`src/rtl/sn_adapter_axis_pkg.sv`:
```
// Shared definitions for the snooper-to-packet-memory AXI-Stream adapter:
// FSM state encoding and the byte-increment width helper.
package sn_adapter_axis_pkg;

    typedef enum logic [1:0] {
        ST_IDLE  = 2'd0,
        ST_WRITE = 2'd1,
        ST_TAIL  = 2'd2,
        ST_DROP  = 2'd3
    } state_t;

    // Bits needed to hold a byte count of 0..DATA_WIDTH/8 inclusive.
    function automatic int inc_width(input int data_width);
        return $clog2(data_width / 8) + 1;
    endfunction

endpackage

```
`src/rtl/sn_adapter_axis_keep_popcount.sv`:
```
// Combinational byte counter: number of set TKEEP bits in one stream beat.
module keep_popcount #(
    parameter  int KEEP_WIDTH = 8,
    localparam int CNT_WIDTH  = $clog2(KEEP_WIDTH) + 1
) (
    input  logic [KEEP_WIDTH-1:0] keep,
    output logic [CNT_WIDTH-1:0]  count
);

    always_comb begin
        count = '0;
        for (int i = 0; i < KEEP_WIDTH; i++) begin
            count = count + CNT_WIDTH'(keep[i]);
        end
    end

endmodule

```
`src/rtl/sn_adapter_axis.sv`:
```
// Writes AXI-Stream packets from the snooper word-by-word into the ping-pong
// packet memory, with truncation of oversize packets and a no-buffer policy.
module sn_adapter_axis
    import sn_adapter_axis_pkg::*;
#(
    parameter  int DATA_WIDTH   = 64,
    parameter  int ADDR_WIDTH   = 9,
    parameter  bit BACKPRESSURE = 1'b1,
    parameter  int CNT_WIDTH    = 16,
    localparam int INC_WIDTH    = inc_width(DATA_WIDTH),
    localparam int KEEP_WIDTH   = DATA_WIDTH / 8
) (
    input  logic                  clk,
    input  logic                  rst,
    input  logic [DATA_WIDTH-1:0] sn_TDATA,
    input  logic [KEEP_WIDTH-1:0] sn_TKEEP,
    input  logic                  sn_TLAST,
    input  logic                  sn_TVALID,
    output logic                  sn_TREADY,
    input  logic                  rdy_for_sn,
    output logic                  rdy_for_sn_ack,
    output logic [ADDR_WIDTH-1:0] sn_addr,
    output logic [DATA_WIDTH-1:0] sn_wr_data,
    output logic                  sn_wr_en,
    output logic [INC_WIDTH-1:0]  sn_byte_inc,
    output logic                  sn_done,
    output logic                  sn_trunc,
    output logic [CNT_WIDTH-1:0]  drop_cnt
);

    state_t                state, state_next;
    logic [ADDR_WIDTH-1:0] word_addr;
    logic [INC_WIDTH-1:0]  keep_cnt;
    logic                  done_p1, trunc_p1;
    logic                  beat, keep_any, at_end;
    logic                  claim, write, finish, drop;

    keep_popcount #(.KEEP_WIDTH(KEEP_WIDTH)) u_popcount (
        .keep  (sn_TKEEP),
        .count (keep_cnt)
    );

    assign beat     = sn_TVALID && sn_TREADY;
    assign keep_any = |sn_TKEEP;
    assign at_end   = (word_addr == {ADDR_WIDTH{1'b1}});

    always_ff @(posedge clk) begin
        if (!rst) state <= ST_IDLE;
        else      state <= state_next;
    end

    // A claim is held off while a done is still in flight so ack and done never overlap.
    always_comb begin
        state_next = state;
        case (state)
            ST_IDLE: begin
                if (rdy_for_sn && !done_p1)
                    state_next = ST_WRITE;
                else if (beat && !sn_TLAST)
                    state_next = ST_DROP;
            end
            ST_WRITE: begin
                if (beat && sn_TLAST)
                    state_next = ST_IDLE;
                else if (beat && keep_any && at_end)
                    state_next = ST_TAIL;
            end
            ST_TAIL, ST_DROP: begin
                if (beat && sn_TLAST)
                    state_next = ST_IDLE;
            end
            default: state_next = ST_IDLE;
        endcase
    end

    always_comb begin
        sn_TREADY = 1'b1;
        claim     = 1'b0;
        write     = 1'b0;
        finish    = 1'b0;
        drop      = 1'b0;
        case (state)
            ST_IDLE: begin
                sn_TREADY = !BACKPRESSURE && !rdy_for_sn;
                claim     = rdy_for_sn && !done_p1;
                drop      = beat;
            end
            ST_WRITE: begin
                write  = beat && keep_any;
                finish = beat && sn_TLAST;
            end
            ST_TAIL:  finish = beat && sn_TLAST;
            default:  ;
        endcase
    end

    // Stage p1: write beat registered; done is staged once more so it lands
    // the cycle after the final write strobe.
    always_ff @(posedge clk) begin
        if (!rst) begin
            rdy_for_sn_ack <= 1'b0;
            sn_wr_en       <= 1'b0;
            sn_addr        <= '0;
            sn_wr_data     <= '0;
            sn_byte_inc    <= '0;
            sn_done        <= 1'b0;
            sn_trunc       <= 1'b0;
            done_p1        <= 1'b0;
            trunc_p1       <= 1'b0;
            word_addr      <= '0;
            drop_cnt       <= '0;
        end else begin
            rdy_for_sn_ack <= claim;
            sn_wr_en       <= write;
            if (write) begin
                sn_addr     <= word_addr;
                sn_wr_data  <= sn_TDATA;
                sn_byte_inc <= keep_cnt;
            end
            if (claim)
                word_addr <= '0;
            else if (write)
                word_addr <= word_addr + 1'b1;
            done_p1  <= finish;
            trunc_p1 <= finish && (state == ST_TAIL);
            sn_done  <= done_p1;
            sn_trunc <= done_p1 && trunc_p1;
            if (drop && (drop_cnt != {CNT_WIDTH{1'b1}}))
                drop_cnt <= drop_cnt + 1'b1;
        end
    end

endmodule

```
`config.mk`:
```
export PLATFORM = asap7
export DESIGN_NAME = sn_adapter_axis
export DESIGN_NICKNAME = d
export VERILOG_FILES = /design/src/rtl/sn_adapter_axis_pkg.sv /design/src/rtl/sn_adapter_axis_keep_popcount.sv /design/src/rtl/sn_adapter_axis.sv
export SDC_FILE = /design/constraint.sdc
export NUM_CORES = 1
export LEC_CHECK = 0
export BUFFER_PORTS_ARGS = -buffer_cell BUFx2_ASAP7_75t_R
export CAP_MARGIN = 10
export CORE_ASPECT_RATIO = 1.4
export CORE_MARGIN = 1
export CORE_UTILIZATION = 25
export CORNER = TC
export CTS_CLUSTER_DIAMETER = 30
export DETAILED_ROUTE_END_ITERATION = 12
export HOLD_SLACK_MARGIN = 3.0
export SYNTH_ARGS = -nofsm -noshare
export SYNTH_HDL_FRONTEND = slang
export SYNTH_SLANG_ARGS = --single-unit
```
`constraint.sdc`:
```
# times in ps, capacitances in fF
create_clock -name clk -period 380 [get_ports clk]
set_clock_uncertainty 10 [all_clocks]
set_input_delay 38 -clock clk [delete_from_list [all_inputs] [get_ports clk]]
set_output_delay 38 -clock clk [all_outputs]
set_load 0.5 [all_outputs]
```
`asap7_excerpts/config.mk`:
```
# Some lines of asap7/config.mk
# A value set with ?= is a default, which the design's own settings replace.
export DONT_USE_CELLS          = *x1p*_ASAP7* *xp*_ASAP7*
export DONT_USE_CELLS          += SDF* ICG*
export MIN_ROUTING_LAYER       ?= M2
export MIN_CLK_ROUTING_LAYER   ?= M4
export MAX_ROUTING_LAYER       ?= M7
```
`asap7_excerpts/tech.lef`:
```
# Some lines of asap7/lef/asap7_tech_1x_201209.lef
LAYER M2
  TYPE ROUTING ;
  DIRECTION HORIZONTAL ;
  WIDTH 0.018 ;
  PITCH 0.045 0.036 ;
END M2
LAYER M3
  TYPE ROUTING ;
  DIRECTION VERTICAL ;
  PITCH 0.036 ;
  WIDTH 0.018 ;
END M3
LAYER M4
  TYPE ROUTING ;
  DIRECTION HORIZONTAL ;
  PITCH 0.048 ;
  WIDTH 0.024 ;
END M4
LAYER M5
  TYPE ROUTING ;
  DIRECTION VERTICAL ;
  PITCH 0.048 ;
  WIDTH 0.024 ;
END M5
LAYER M6
  TYPE ROUTING ;
  DIRECTION HORIZONTAL ;
  PITCH 0.064 ;
  WIDTH 0.032 ;
END M6
LAYER M7
  TYPE ROUTING ;
  DIRECTION VERTICAL ;
  PITCH 0.064 ;
  WIDTH 0.032 ;
  TYPE ROUTING ;
  DIRECTION VERTICAL ;
END M7
# Some lines of asap7/lef/asap7sc7p5t_28_R_1x_220121a.lef
SITE asap7sc7p5t
  CLASS CORE ;
  SIZE 0.054 BY 0.270 ;
END asap7sc7p5t
```
`asap7_excerpts/setRC.tcl`:
```
# Some lines of asap7/setRC.tcl
# kohm/um and fF/um, for estimates until the routed wires are extracted.
set_layer_rc -layer M2 -resistance 4.62311E-02 -capacitance 1.84542E-01
set_layer_rc -layer M3 -resistance 3.63251E-02 -capacitance 1.53955E-01
set_layer_rc -layer M4 -resistance 2.03083E-02 -capacitance 1.89434E-01
set_layer_rc -layer M5 -resistance 1.93005E-02 -capacitance 1.71593E-01
set_layer_rc -layer M6 -resistance 1.18619E-02 -capacitance 1.76146E-01
set_layer_rc -layer M7 -resistance 1.25311E-02 -capacitance 1.47030E-01
set_wire_rc -signal -resistance 3.23151E-02 -capacitance 1.73323E-01
set_wire_rc -clock -resistance 5.13971E-02 -capacitance 1.44549E-01
```
`asap7_excerpts/cells.lib`:
```
/* An excerpt, not the whole library; the values are those that the flow read. Cells: for some kinds
   of gate, the type with the most total area after synthesis of run 1. Some cells of the worst
   setup path after layout of run 1 are included. Delay tables are given for some arcs of that path.
   Units and nominal conditions, the same in each file, are given once. Everything else is left out.
   */
/* asap7/lib/NLDM/asap7sc7p5t_INVBUF_RVT_TT_nldm_220122.lib.gz */
library (asap7sc7p5t_INVBUF_RVT_TT_nldm_211120) {
  delay_model : table_lookup;
  capacitive_load_unit (1,ff);
  leakage_power_unit : "1pW";
  time_unit : "1ps";
  voltage_unit : "1V";
  input_threshold_pct_fall : 50;
  input_threshold_pct_rise : 50;
  nom_temperature : 25;
  nom_voltage : 0.7;
  output_threshold_pct_fall : 50;
  output_threshold_pct_rise : 50;
  slew_lower_threshold_pct_fall : 10;
  slew_lower_threshold_pct_rise : 10;
  slew_upper_threshold_pct_fall : 90;
  slew_upper_threshold_pct_rise : 90;
  operating_conditions (PVT_0P7V_25C) {
    process : 1;
    temperature : 25;
    voltage : 0.7;
  }
  lu_table_template (delay_template_7x7_x1) {
    variable_1 : input_net_transition;
    variable_2 : total_output_net_capacitance;
  }
  cell (INVx1_ASAP7_75t_R) {
    area : 0.04374;
    pin (Y) {
      direction : output;
      function : "!A";
      timing () {
        related_pin : "A";
        timing_sense : negative_unate;
        timing_type : combinational;
        cell_fall (delay_template_7x7_x1) {
          index_1 ("5, 10, 20, 40, 80, 160, 320");
          index_2 ("0.72, 1.44, 2.88, 5.76, 11.52, 23.04, 46.08");
          values ( \
            "6.00518, 8.39622, 13.0781, 22.4237, 41.1426, 78.379, 153.031", \
            "7.71302, 10.1596, 14.8368, 24.1492, 42.761, 80.0613, 154.617", \
            "10.1061, 13.3743, 18.4017, 27.697, 46.399, 83.5346, 158.105", \
            "13.269, 17.8226, 24.5832, 35.049, 53.655, 90.7296, 165.181", \
            "17.3575, 23.7179, 33.1966, 47.1425, 68.0362, 105.158, 179.514", \
            "22.5185, 31.2389, 44.3655, 63.7283, 92.1292, 134.491, 208.906", \
            "28.6074, 40.4989, 58.5851, 85.3283, 124.678, 182.428, 267.697" \
          );
        }
      }
    }
    pin (A) {
      direction : input;
      capacitance : 0.619928;
      rise_capacitance : 0.619928;
      fall_capacitance : 0.619647;
    }
  }
}
/* asap7/lib/NLDM/asap7sc7p5t_OA_RVT_TT_nldm_211120.lib.gz */
library (asap7sc7p5t_OA_RVT_TT_nldm_211120) {
  cell (OA211x2_ASAP7_75t_R) {
    area : 0.11664;
    leakage_power () {
      value : 158.446;
    }
    pin (Y) {
      direction : output;
      function : "(A1 * B * C) + (A2 * B * C)";
    }
    pin (A1) {
      direction : input;
      capacitance : 0.488092;
      rise_capacitance : 0.483123;
      fall_capacitance : 0.488092;
    }
    pin (A2) {
      direction : input;
      capacitance : 0.516908;
      rise_capacitance : 0.516651;
      fall_capacitance : 0.516908;
    }
    pin (B) {
      direction : input;
      capacitance : 0.393812;
      rise_capacitance : 0.393812;
      fall_capacitance : 0.387549;
    }
    pin (C) {
      direction : input;
      capacitance : 0.404454;
      rise_capacitance : 0.404454;
      fall_capacitance : 0.395856;
    }
  }
}
/* asap7/lib/NLDM/asap7sc7p5t_SEQ_RVT_TT_nldm_220123.lib */
library (asap7sc7p5t_SEQ_RVT_TT_nldm_220123) {
  cell (DFFHQNx1_ASAP7_75t_R) {
    area : 0.2916;
    leakage_power () {
      value : 229.737;
    }
    pin (QN) {
      direction : output;
      function : "IQN";
    }
    pin (CLK) {
      direction : input;
      capacitance : 0.474736;
      rise_capacitance : 0.474467;
      fall_capacitance : 0.474736;
    }
    pin (D) {
      direction : input;
      capacitance : 0.558822;
      rise_capacitance : 0.558822;
      fall_capacitance : 0.555706;
    }
    ff (IQN,IQNN) {
      clocked_on : "CLK";
      next_state : "!D";
    }
  }
}
/* asap7/lib/NLDM/asap7sc7p5t_SIMPLE_RVT_TT_nldm_211120.lib.gz */
library (asap7sc7p5t_SIMPLE_RVT_TT_nldm_211120) {
  lu_table_template (delay_template_7x7_x1) {
    variable_1 : input_net_transition;
    variable_2 : total_output_net_capacitance;
  }
  cell (OR2x2_ASAP7_75t_R) {
    area : 0.08748;
    leakage_power () {
      value : 150.186;
    }
    pin (Y) {
      direction : output;
      function : "(A) + (B)";
      timing () {
        related_pin : "B";
        timing_sense : positive_unate;
        timing_type : combinational;
        cell_fall (delay_template_7x7_x1) {
          index_1 ("5, 10, 20, 40, 80, 160, 320");
          index_2 ("1.44, 2.88, 5.76, 11.52, 23.04, 46.08, 92.16");
          values ( \
            "22.7402, 26.1801, 31.8515, 41.8772, 60.9155, 98.477, 173.418", \
            "24.0987, 27.5225, 33.2169, 43.2571, 62.3079, 99.8879, 174.817", \
            "27.3217, 30.7461, 36.4453, 46.491, 65.5452, 103.114, 178.033", \
            "33.2661, 36.7419, 42.4701, 52.54, 71.5134, 109.112, 184.046", \
            "41.655, 45.286, 51.1951, 61.4608, 80.6826, 118.15, 193.069", \
            "53.1033, 57.0376, 63.2255, 73.6393, 92.5639, 130.781, 205.428", \
            "68.0405, 72.4828, 79.3239, 90.0236, 109.318, 146.76, 221.716" \
          );
        }
      }
    }
    pin (A) {
      direction : input;
      capacitance : 0.506717;
      rise_capacitance : 0.495458;
      fall_capacitance : 0.506717;
    }
    pin (B) {
      direction : input;
      capacitance : 0.520764;
      rise_capacitance : 0.520764;
      fall_capacitance : 0.519559;
    }
  }
}
```
---- Use of the excerpt's cells after synthesis of run 1 ----
cells by type
  library cell                   count  area of all instances (sq um)
  DFFHQNx1                       94     27.410
  OA211x2                        79     9.215
  OR2x2                          69     6.036
  INVx1                          95     4.155
  types not in the excerpt (24)  116    11.795
  total                          453    58.612

---- Slew, load and delay along the final worst setup path of run 1 ----
Loads are pin plus wire capacitance. Wire resistance can move a delay away from a plain table lookup.
launch
  kind .................................... register to register
  clock arrival at the launching flip-flop .. 66.5 ps
arc by arc
  library cell  arc        edge in and out  wire delay to the input (ps)  input slew (ps)  load capacitance (fF)  cell delay (ps)
  DFFHQNx1      CLK to QN  rise to rise     0.0                           29.4             5.35                   78.2
  INVx1         A to Y     rise to fall     1.0                           59.7             1.47                   20.9
  OA211x2       C to Y     fall to fall     0.1                           23.5             14.36                  67.9
  BUFx3         A to Y     fall to fall     3.6                           63.2             23.20                  55.7
  OR2x2         B to Y     fall to fall     7.2                           66.5             0.53                   36.6
  OA211x2       B to Y     fall to fall     0.0                           10.1             0.59                   34.5
at the end point
  data arrival time ....................... 372.1 ps
  required time ........................... 433.0 ps
  path slack .............................. 60.9 ps

==> run_results.csv, run 1 <==
group,metric,value,unit
placed_design,dp_hpwl,943.5,um
clock_network,postCtsSetupBuffers,0,
worst_setup_path,worstPathRequired,433,ps
clock_network,clk_pin_slew,29,ps
detailed_routing,drc_errors,0,
die,std_cell_rows,66,
synthesis,async_flop_share,0,%
sta,tightestPinTransition,113.3,ps
clock_network,postCtsResizedCells,0,
power_and_ir_drop,irDropWorstVdd,2.506,mV
worst_setup_path,critPathArrivalTime,372,ps
sta,rsz0062_at_grt,"no",
synthesis,synth.distinct_cells,28,
placed_design,numPortBuffers,158,
die,die_area,300.5,um^2
global_route,grt_overflow,0,
final_layout,final_common_cell,"BUFx2",
sta,setup_viol,0,
synthesis,yosys_warnings,1,
final_layout,register_area,27.41,um^2
worst_setup_path,crit_path_end_kind,"flop",
detailed_routing,wirelength,1.392,mm
sta,slew_violations,0,
sta,timing.hold.ws,14.04,ps
sta,relSlewSlack,64.61,%
placed_design,place_area,71.43,um^2
final_layout,final_area,83.63,um^2
die,io_pins,175,
detailed_routing,vias,4638,
clock_network,clock_latency,67,ps
power_and_ir_drop,p_leak,77.77,nW
final_layout,syn2layout_area_growth,42.69,%
synthesis,synth-seq-cells,94,
flow_run,cap_violations,0,
final_layout,layout-drive-gt1-share,66.13,%
final_layout,nNetsFinal,816,
detailed_routing,dr.pass1.iters,4,
global_route,grt_start_max_net_pins,69,
clock_network,clk_path_buf_depth,2,
outcome,status,"finished clean",
detailed_routing,viasPerCell,5.313,
die,dieWidth,14.94,um
detailed_routing,m4_length,87,um
detailed_routing,post_drt_wl_per_cell,1.595,um
worst_hold_path,holdCritPathClass,"in2reg",
detailed_routing,postRouteAntennaNets,0,
die,start_util,25.49,%
final_layout,fillers,1096,
clock_network,cts_root_buf,"BUFx4",
sta,clock.fmax,3133,MHz
worst_setup_path,cp_max_fo,31,
clock_network,cts_made_buffers,9,
die,die_height,20.12,um
detailed_routing,drt_iter0_drc,29,
sta,period_share,83.99,%
global_route,groute.usage.overall,5.617,%
clock_network,cts_tree,"done",
sta,hold_viol_final,0,
detailed_routing,drt-m2-wl,502,um
synthesis,ys_seq_area_share,46.77,%
synthesis,syn_area_per_cell,0.1294,um^2
global_route,grt_pass1_wl,2.168,mm
synthesis,synthFlopType,"DFFHQNx1",
die,design.core.area,230.0,um^2
sta,period_minus_slack,319.1,ps
detailed_routing,wl_m3,698,um
placed_design,gp_congestion,0.5263,
global_route,grt_pass1_vias,4733,
clock_network,htree_num_levels,3,
final_layout,n_antenna_cell,0,
worst_setup_path,startpoint_type,"flop",
final_layout,multi_input_area,23.07,um^2
clock_network,cts_sinks,94,
synthesis,synth.cell_area,58.61,um^2
sta,totalNegativeSetupSlack,0,ps
power_and_ir_drop,power_density,8043,nW/um^2
synthesis,synthCells,453,
worst_setup_path,criticalPathCategory,"reg2reg",
final_layout,mostFrequentLayoutCells,"BUFx2, INVx1, DFFHQNx1, OA211x2, OR2x2",
==> final timing paths <==
path / startpoint / to / slack [ps] / cells after the start
min reg2reg: trunc_p1$_SDFF_PN0_ / sn_trunc$_SDFF_PN0_ / 43 / 2
max: state[0]$_SDFFE_PN0P_ / sn_wr_data[53]$_SDFFE_PN0P_ / 61 / 5
min: sn_TLAST / done_p1$_SDFF_PN0_ / 14 / 4
max reg2reg: state[0]$_SDFFE_PN0P_ / sn_wr_data[53]$_SDFFE_PN0P_ / 61 / 5
==> layout make-up <==
type / count / area share [%]
flip-flops and latches: 94 / 32.78
multi-input cells: 219 / 27.58
repair buffers: 301 / 26.50
inverters: 95 / 4.969
well taps: 132 / 4.603
clock buffers: 12 / 2.284
tie cells: 16 / 0.8368
clock inverters: 4 / 0.4533
==> logic make-up (layout without fill, tap and decap cells) <==
group           Yosys count  count (layout)  share of synthesized area [%]
fa+ha+maj                 3               3                          1.045
compound gates           92              92                          18.18
flops                    94              94                          46.77
xor+xnor                  9               9                          2.463
other cells               1              16                        0.07463
simple gates            115             115                          17.66
buf+inv                 139             412                          13.81
==> synthesized netlist by cell type (2+ instances only) <==
master	instances	share of area [%]
NAND2x1	11	1.6
AND2x2	8	1.2
DFFHQNx1	94	47
AND4x1	5	0.87
INVx1	95	7.1
OR4x1	5	0.87
NOR2x1	5	0.75
OA21x2	7	1.2
AND3x1	6	0.90
FAx1	3	1.0
OR2x2	69	10
XNOR2x2	7	1.9
BUFx3	2	0.30
XOR2x2	2	0.55
OA211x2	79	16
BUFx6f	7	1.7
OR3x1	2	0.30
OAI21x1	3	0.60
BUFx2	34	4.2
==> flip-flops by register name (all words and copies together) (netlist names) <==
signal          count
sn_trunc            1
sn_wr_data         64
sn_byte_inc         4
sn_addr             9
sn_done             1
word_addr           9
state               2
done_p1             1
sn_wr_en            1
trunc_p1            1
rdy_for_sn_ack      1
==> critical path: stages (launching register included) <==
cell and delay, ps:
DFFHQNx1 78, INVx1 21, OA211x2 68, BUFx3 56, OR2x2 37, OA211x2 34
==> routing by layer <==
metal	share of wire [%]	GRT usage (%)	vias up
M1	-	-	1974
M6	0	0	0
M4	6.3	1.900	117
M2	36	10.70	2336
M5	7.3	3.106	0
M3	50	11.70	211
M7	0	0	-
==> where the power goes <==
| group | leakage (nW) | total, mW | switching (mW) | internal (mW) |
|---|---|---|---|---|
| clock | 3.10 | 0.215 | 0.109 | 0.106 |
| combinational | 53.8 | 0.139 | 0.0526 | 0.0863 |
| sequential | 20.9 | 0.319 | 0.00498 | 0.314 |
==> per-stage QoR <==
step	total power, mW	util (%)	cells	setup WS, ps
global placement	0.4469	31.06	721	12.17
CTS	0.6747	35.70	852	61.78
finish	0.6727	36.36	873	60.85
global route	0.6963	36.36	873	49.58
detailed placement	0.4473	31.06	721	9.976
floorplan	0.4152	-	468	54.33
==> repair_timing <==
action | CTS | global route
hold endpoints to repair | 70 | 21
setup endpoints to repair | 0 | 0
hold buffers | 115 | 21
Power figures use the tool's default switching activity.
==> run 2: changes to the inputs <==
==> constraint.sdc (replaced) <==
# times in ps, capacitances in fF
create_clock -name clk -period 280 [get_ports clk]
set_clock_uncertainty 10 [all_clocks]
set_input_delay 28 -clock clk [delete_from_list [all_inputs] [get_ports clk]]
set_output_delay 28 -clock clk [all_outputs]
set_load 0.5 [all_outputs]
==> run 2 against run 1 <==
Net effect: non-clock buffer count grew 26; first-iteration DRC count rose to 3.4 times the previous value; design area is 2.5% higher; wire length rose by 1.0%; hold slack got worse by 6.4 ps; critical path depth rose by 4; final cell count grew 3.0%; via count rose by 3.1%.
==> run_results.csv, run 2 (same netlist as run 1, synthesis figures left out) <==
group,metric,value,unit
detailed_routing,wl_m3,686,um
placed_design,dp_hpwl,955.9,um
die,std_cell_rows,66,
global_route,grt_overflow,0,
detailed_routing,vias,4781,
clock_network,cts_root_buf,"BUFx4",
clock_network,cts_hold_buf,141,
detailed_routing,post_drt_wl_per_cell,1.564,um
sta,period_share,96.13,%
worst_setup_path,worstPathRequired,336,ps
sta,relSlewSlack,79.19,%
final_layout,fillers,1056,
global_route,grt_start_max_net_pins,44,
clock_network,cts_made_buffers,9,
die,io_pins,175,
sta,slew_violations,0,
detailed_routing,m4_length,108,um
outcome,status,"finished clean",
sta,fin_ws,10.83,ps
sta,setup_viol,0,
clock_network,clk_path_buf_depth,2,
final_layout,layout-drive-gt1-share,67.28,%
final_layout,top_regs,"sn_wr_data (64), sn_addr (9), word_addr (9)",
worst_setup_path,crit_top_cell,"FAx1",
worst_setup_path,criticalPathCategory,"in2reg",
placed_design,numPortBuffers,158,
detailed_routing,dr.pass1.iters,4,
worst_setup_path,cp_max_fo,3,
sta,tightestPinTransition,66.61,ps
power_and_ir_drop,power_density,10120,nW/um^2
flow_run,cap_violations,0,
final_layout,largest_register_ffs,64,
global_route,grt_pass1_wl,2.244,mm
worst_setup_path,crit_chain,"BUFx2, XOR2x2, FAx1, INVx1, FAx1, FAx1, INVx1, OR5x1, AND3x2",
detailed_routing,drt_iter0_drc,98,
global_route,grt_pass1_vias,4837,
worst_hold_path,min_path_cells,4,
final_layout,nNetsFinal,842,
sta,clock.fmax,3715,MHz
detailed_routing,wirelength,1.406,mm
sta,hold_viol_final,0,
placed_design,gp_congestion,0.5361,
detailed_routing,drc_errors,0,
final_layout,multi_input_area,23.07,um^2
final_layout,mostFrequentLayoutCells,"BUFx2, INVx1, DFFHQNx1, OA211x2, OR2x2",
detailed_routing,viasPerCell,5.318,
die,die_area,300.5,um^2
worst_hold_path,holdCritPathClass,"in2reg",
placed_design,dp_slack,-63.50,ps
die,design.core.area,230.0,um^2
final_layout,n_antenna_cell,0,
final_layout,regMostFlops,"sn_wr_data",
clock_network,cts_tree,"done",
final_layout,final_common_cell,"BUFx2",
power_and_ir_drop,irDropWorstVdd,2.562,mV
power_and_ir_drop,power,0.8676,mW
final_layout,syn2layout_area_growth,46.32,%
clock_network,clk_pin_slew,31,ps
worst_setup_path,rr_worst_depth,5,
worst_setup_path,crit_path_end_kind,"flop",
power_and_ir_drop,p_leak,81.00,nW
detailed_routing,drt-m2-wl,512,um
worst_setup_path,crit_path_max_incr_delay,59,ps
clock_network,postCtsResizedCells,0,
sta,period_minus_slack,269.2,ps
sta,totalNegativeSetupSlack,0,ps
clock_network,clock_latency,69,ps
worst_setup_path,cp_slowest_cell,"FAx1",
detailed_routing,postRouteAntennaNets,0,
clock_network,postCtsSetupBuffers,0,
clock_network,htree_num_levels,3,
worst_setup_path,critPathArrivalTime,325,ps
die,die_height,20.12,um
die,start_util,25.49,%
die,dieWidth,14.94,um
clock_network,cts_sinks,94,
final_layout,register_area,27.41,um^2
sta,rsz0062_at_grt,"no",
worst_setup_path,startpoint_type,"primary input",
global_route,groute.usage.overall,5.779,%
==> run 2: per-stage QoR <==
step                cells  util, %  hold slack [ps]  instance area [um^2]
floorplan             468        -            20.05                 59.27
global route          899    37.29            3.965                 85.76
finish                899    37.29            7.638                 85.76
CTS                   895    37.16            3.626                 85.47
detailed placement    738    31.86            46.01                 73.26
global placement      738    31.86            46.09                 73.26
==> run 2: final timing paths <==
check	slack [ps]	to	start
min reg2reg	46	sn_trunc$_SDFF_PN0_	trunc_p1$_SDFF_PN0_
min	8	rdy_for_sn_ack$_SDFF_PN0_	rdy_for_sn
max	11	sn_byte_inc[2]$_SDFFE_PN0P_	sn_TKEEP[1]
max reg2reg	13	sn_wr_data[51]$_SDFFE_PN0P_	state[1]$_SDFFE_PN0P_
==> run 2: metal layers <==
| metal | vias to the layer above | GRT usage [%] | part of all wire [%] |
|---|---|---|---|
| M3 | 243 | 11.97 | 49 |
| M6 | 0 | 0 | 0 |
| M7 | - | 0 | 0 |
| M5 | 0 | 2.958 | 7.0 |
| M1 | 2026 | - | - |
| M4 | 110 | 1.926 | 7.7 |
| M2 | 2402 | 11.32 | 36 |
==> run 2: layout make-up <==
| cell class | count | share of cell area (%) |
|---|---|---|
| Timing Repair Buffer | 327 | 28.75 |
| Multi-Input combinational cell | 219 | 26.90 |
| Tie cell | 16 | 0.8160 |
| Sequential cell | 94 | 31.96 |
| Inverter | 95 | 4.845 |
| Tap cell | 132 | 4.488 |
| Clock inverter | 7 | 1.173 |
| Clock buffer | 9 | 1.071 |
==> run 2: critical path: cells and delay by family <==
family,cells,cell delay (ps)
xor gates and xnor gates,1,35
adders and majority gates,3,136
buffers and inverters,3,60
and+or+nand+nor,2,66
==> run 2: power by group <==
| part | switching [mW] | leakage [nW] | internal, mW |
|---|---|---|---|
| sequential | 0.00595 | 20.9 | 0.425 |
| combinational | 0.0744 | 58.0 | 0.125 |
| clock | 0.161 | 2.11 | 0.0766 |
| total | 0.241 | 81.0 | 0.627 |
==> run 3: changes to the inputs <==
==> constraint.sdc (replaced) <==
# times in ps, capacitances in fF
create_clock -name clk -period 312 [get_ports clk]
set_clock_uncertainty 10 [all_clocks]
set_input_delay 31.2 -clock clk [delete_from_list [all_inputs] [get_ports clk]]
set_output_delay 31.2 -clock clk [all_outputs]
set_load 0.5 [all_outputs]
==> run 3 against run 2 <==
Net effect: hold slack gained 1.9 ps; first-iteration DRC count fell by 36%; final cell count is 1.7% lower; combinational power shrank 12%; design area shrank 0.66%; clock power is 4% higher; count of clock-buffer cells in the layout increased by 1; critical path type is now reg2reg; critical endpoint is now state[0]$_SDFFE_PN0P_.
==> run_results.csv, run 3 (same netlist as run 1, synthesis figures left out) <==
group,metric,value,unit
final_layout,post-route-util,37.04,%
detailed_routing,m4_length,98,um
flow_run,cap_violations,0,
placed_design,dp_hpwl,951.9,um
outcome,status,"finished clean",
clock_network,postCtsSetupBuffers,0,
final_layout,final_common_cell,"BUFx2",
clock_network,cts_sinks,94,
clock_network,cts_root_buf,"BUFx4",
die,die_area,300.5,um^2
die,std_cell_rows,66,
worst_setup_path,crit_path_max_incr_delay,79,ps
worst_hold_path,hold_start,"rdy_for_sn",
die,design.core.area,230.0,um^2
global_route,grt_start_max_net_pins,70,
clock_network,cts_tree,"done",
worst_setup_path,cp_slowest_cell,"DFFHQNx1",
final_layout,mostFrequentLayoutCells,"BUFx2, INVx1, DFFHQNx1, OA211x2, OR2x2",
power_and_ir_drop,p_leak,79.36,nW
sta,timing.hold.ws,9.492,ps
sta,period_minus_slack,268.6,ps
sta,tightestPinTransition,98.72,ps
worst_hold_path,min_path_cells,4,
worst_setup_path,critPathArrivalTime,326,ps
sta,clock.fmax,3724,MHz
power_and_ir_drop,comb_power_share,21.6,%
worst_setup_path,worstPathRequired,369,ps
final_layout,layout-drive-gt1-share,66.62,%
power_and_ir_drop,irDropWorstVdd,2.186,mV
sta,period_share,86.07,%
worst_setup_path,crit_chain,"OR4x1, NOR2x1, AND4x1, AOI211x1, OA21x2, BUFx2",
power_and_ir_drop,power_density,9488,nW/um^2
worst_setup_path,cpLargestDelayFamily,"simple AND/OR/NAND/NOR gates",
detailed_routing,wl_m3,681,um
die,die_height,20.12,um
sta,relSlewSlack,69.15,%
placed_design,place_area,72.45,um^2
worst_setup_path,path_buf_inv,1,
global_route,grt_pass1_wl,2.225,mm
clock_network,clk_pin_slew,32,ps
final_layout,largest_register_ffs,64,
power_and_ir_drop,seqPwrFrac,47.9,%
worst_setup_path,crit_path_end_kind,"flop",
global_route,grt_overflow,0,
sta,setup_viol,0,
worst_setup_path,criticalPathCategory,"reg2reg",
final_layout,regMostFlops,"sn_wr_data",
worst_setup_path,reg2reg_from,"word_addr[0]$_SDFFE_PP0P_",
sta,hold_viol_final,0,
placed_design,numPortBuffers,158,
detailed_routing,viasPerCell,5.424,
worst_hold_path,holdCritPathClass,"in2reg",
clock_network,cts_made_buffers,9,
final_layout,nNetsFinal,827,
final_layout,top_regs,"sn_wr_data (64), sn_addr (9), word_addr (9)",
global_route,groute.usage.overall,5.763,%
power_and_ir_drop,p_sw_share,27.03,%
clock_network,clk_path_buf_depth,2,
die,io_pins,175,
power_and_ir_drop,intPower,0.5897,mW
die,start_util,25.49,%
worst_setup_path,startpoint_type,"flop",
clock_network,clock_latency,69,ps
detailed_routing,drt_iter0_drc,63,
global_route,grt_pass1_vias,4980,
final_layout,n_antenna_cell,0,
power_and_ir_drop,p_sw,0.2185,mW
worst_setup_path,cp_max_fo,6,
die,dieWidth,14.94,um
final_layout,syn2layout_area_growth,45.35,%
final_layout,final_area,85.19,um^2
worst_setup_path,crit_cells,6,
worst_setup_path,rr_worst_depth,6,
clock_network,htree_num_levels,3,
detailed_routing,drt-m2-wl,503,um
final_layout,final_cells,884,
power_and_ir_drop,p_clk_share,30.5,%
detailed_routing,vias,4795,
sta,rsz0062_at_grt,"no",
detailed_routing,wirelength,1.389,mm
detailed_routing,dr.pass1.iters,3,
detailed_routing,post_drt_wl_per_cell,1.571,um
placed_design,placed_cells,730,
sta,slew_violations,0,
detailed_routing,postRouteAntennaNets,0,
power_and_ir_drop,power,0.8083,mW
detailed_routing,drc_errors,0,
placed_design,gp_congestion,0.5205,
worst_setup_path,worstSetupStartpoint,"word_addr[0]$_SDFFE_PP0P_",
[run 3: worst register-to-register path: cells and delay by family, from the launching register on]
| kind | cells | stage delay, ps |
|---|---|---|
| buffers and inverters | 1 | 18 |
| AO/OA/AOI/OAI | 2 | 42 |
| AND/OR/NAND/NOR | 3 | 119 |
| flip-flops | 1 | 79 |
[run 3: cell type report]
| type | instances | area (um^2) |
|---|---|---|
| Fill cell | 1120 | 144.8 |
| Clock buffer | 10 | 1.356 |
| Multi-Input combinational cell | 219 | 23.07 |
| Sequential cell | 94 | 27.41 |
| Timing Repair Buffer | 312 | 23.33 |
| Tap cell | 132 | 3.849 |
| Inverter | 95 | 4.155 |
| Clock inverter | 6 | 1.327 |
| Tie cell | 16 | 0.6998 |
[run 3: per-layer routing]
layer	part of all wire, %	GRT usage [%]
M4	7.1	1.822
M6	0	0
M7	0	0
M5	7.6	3.267
M3	49	11.91
M2	36	11.14
[run 3: stage by stage]
step	setup slack (ps)	setup TNS, ps
2_1_floorplan	-6.866	-6.866
3_3_place_gp	-32.34	-80.08
6_report	43.45	0
3_5_place_dp	-34.28	-83.47
4_1_cts	41.29	0
5_1_grt	32.53	0
[run 3: final timing paths]
path                          endpoint  slack [ps]
max              state[0]$_SDFFE_PN0P_          43
min          rdy_for_sn_ack$_SDFF_PN0_           9
max reg2reg      state[0]$_SDFFE_PN0P_          43
min reg2reg        sn_trunc$_SDFF_PN0_          45
[run 3: repair_timing]
action	4_1_cts	5_1_grt
resized for setup	0	0
hold buffers	138	0
hold endpoints to repair	72	0
[run 3: power by group through the flow]
stage	Sequential, mW	Clock (mW)	Combinational, mW
after floorplan	0.403	0	0.103
after global placement	0.403	0	0.146
after detailed placement	0.403	0	0.146
after CTS	0.387	0.253	0.176
after global routing	0.388	0.264	0.185
final	0.387	0.246	0.175
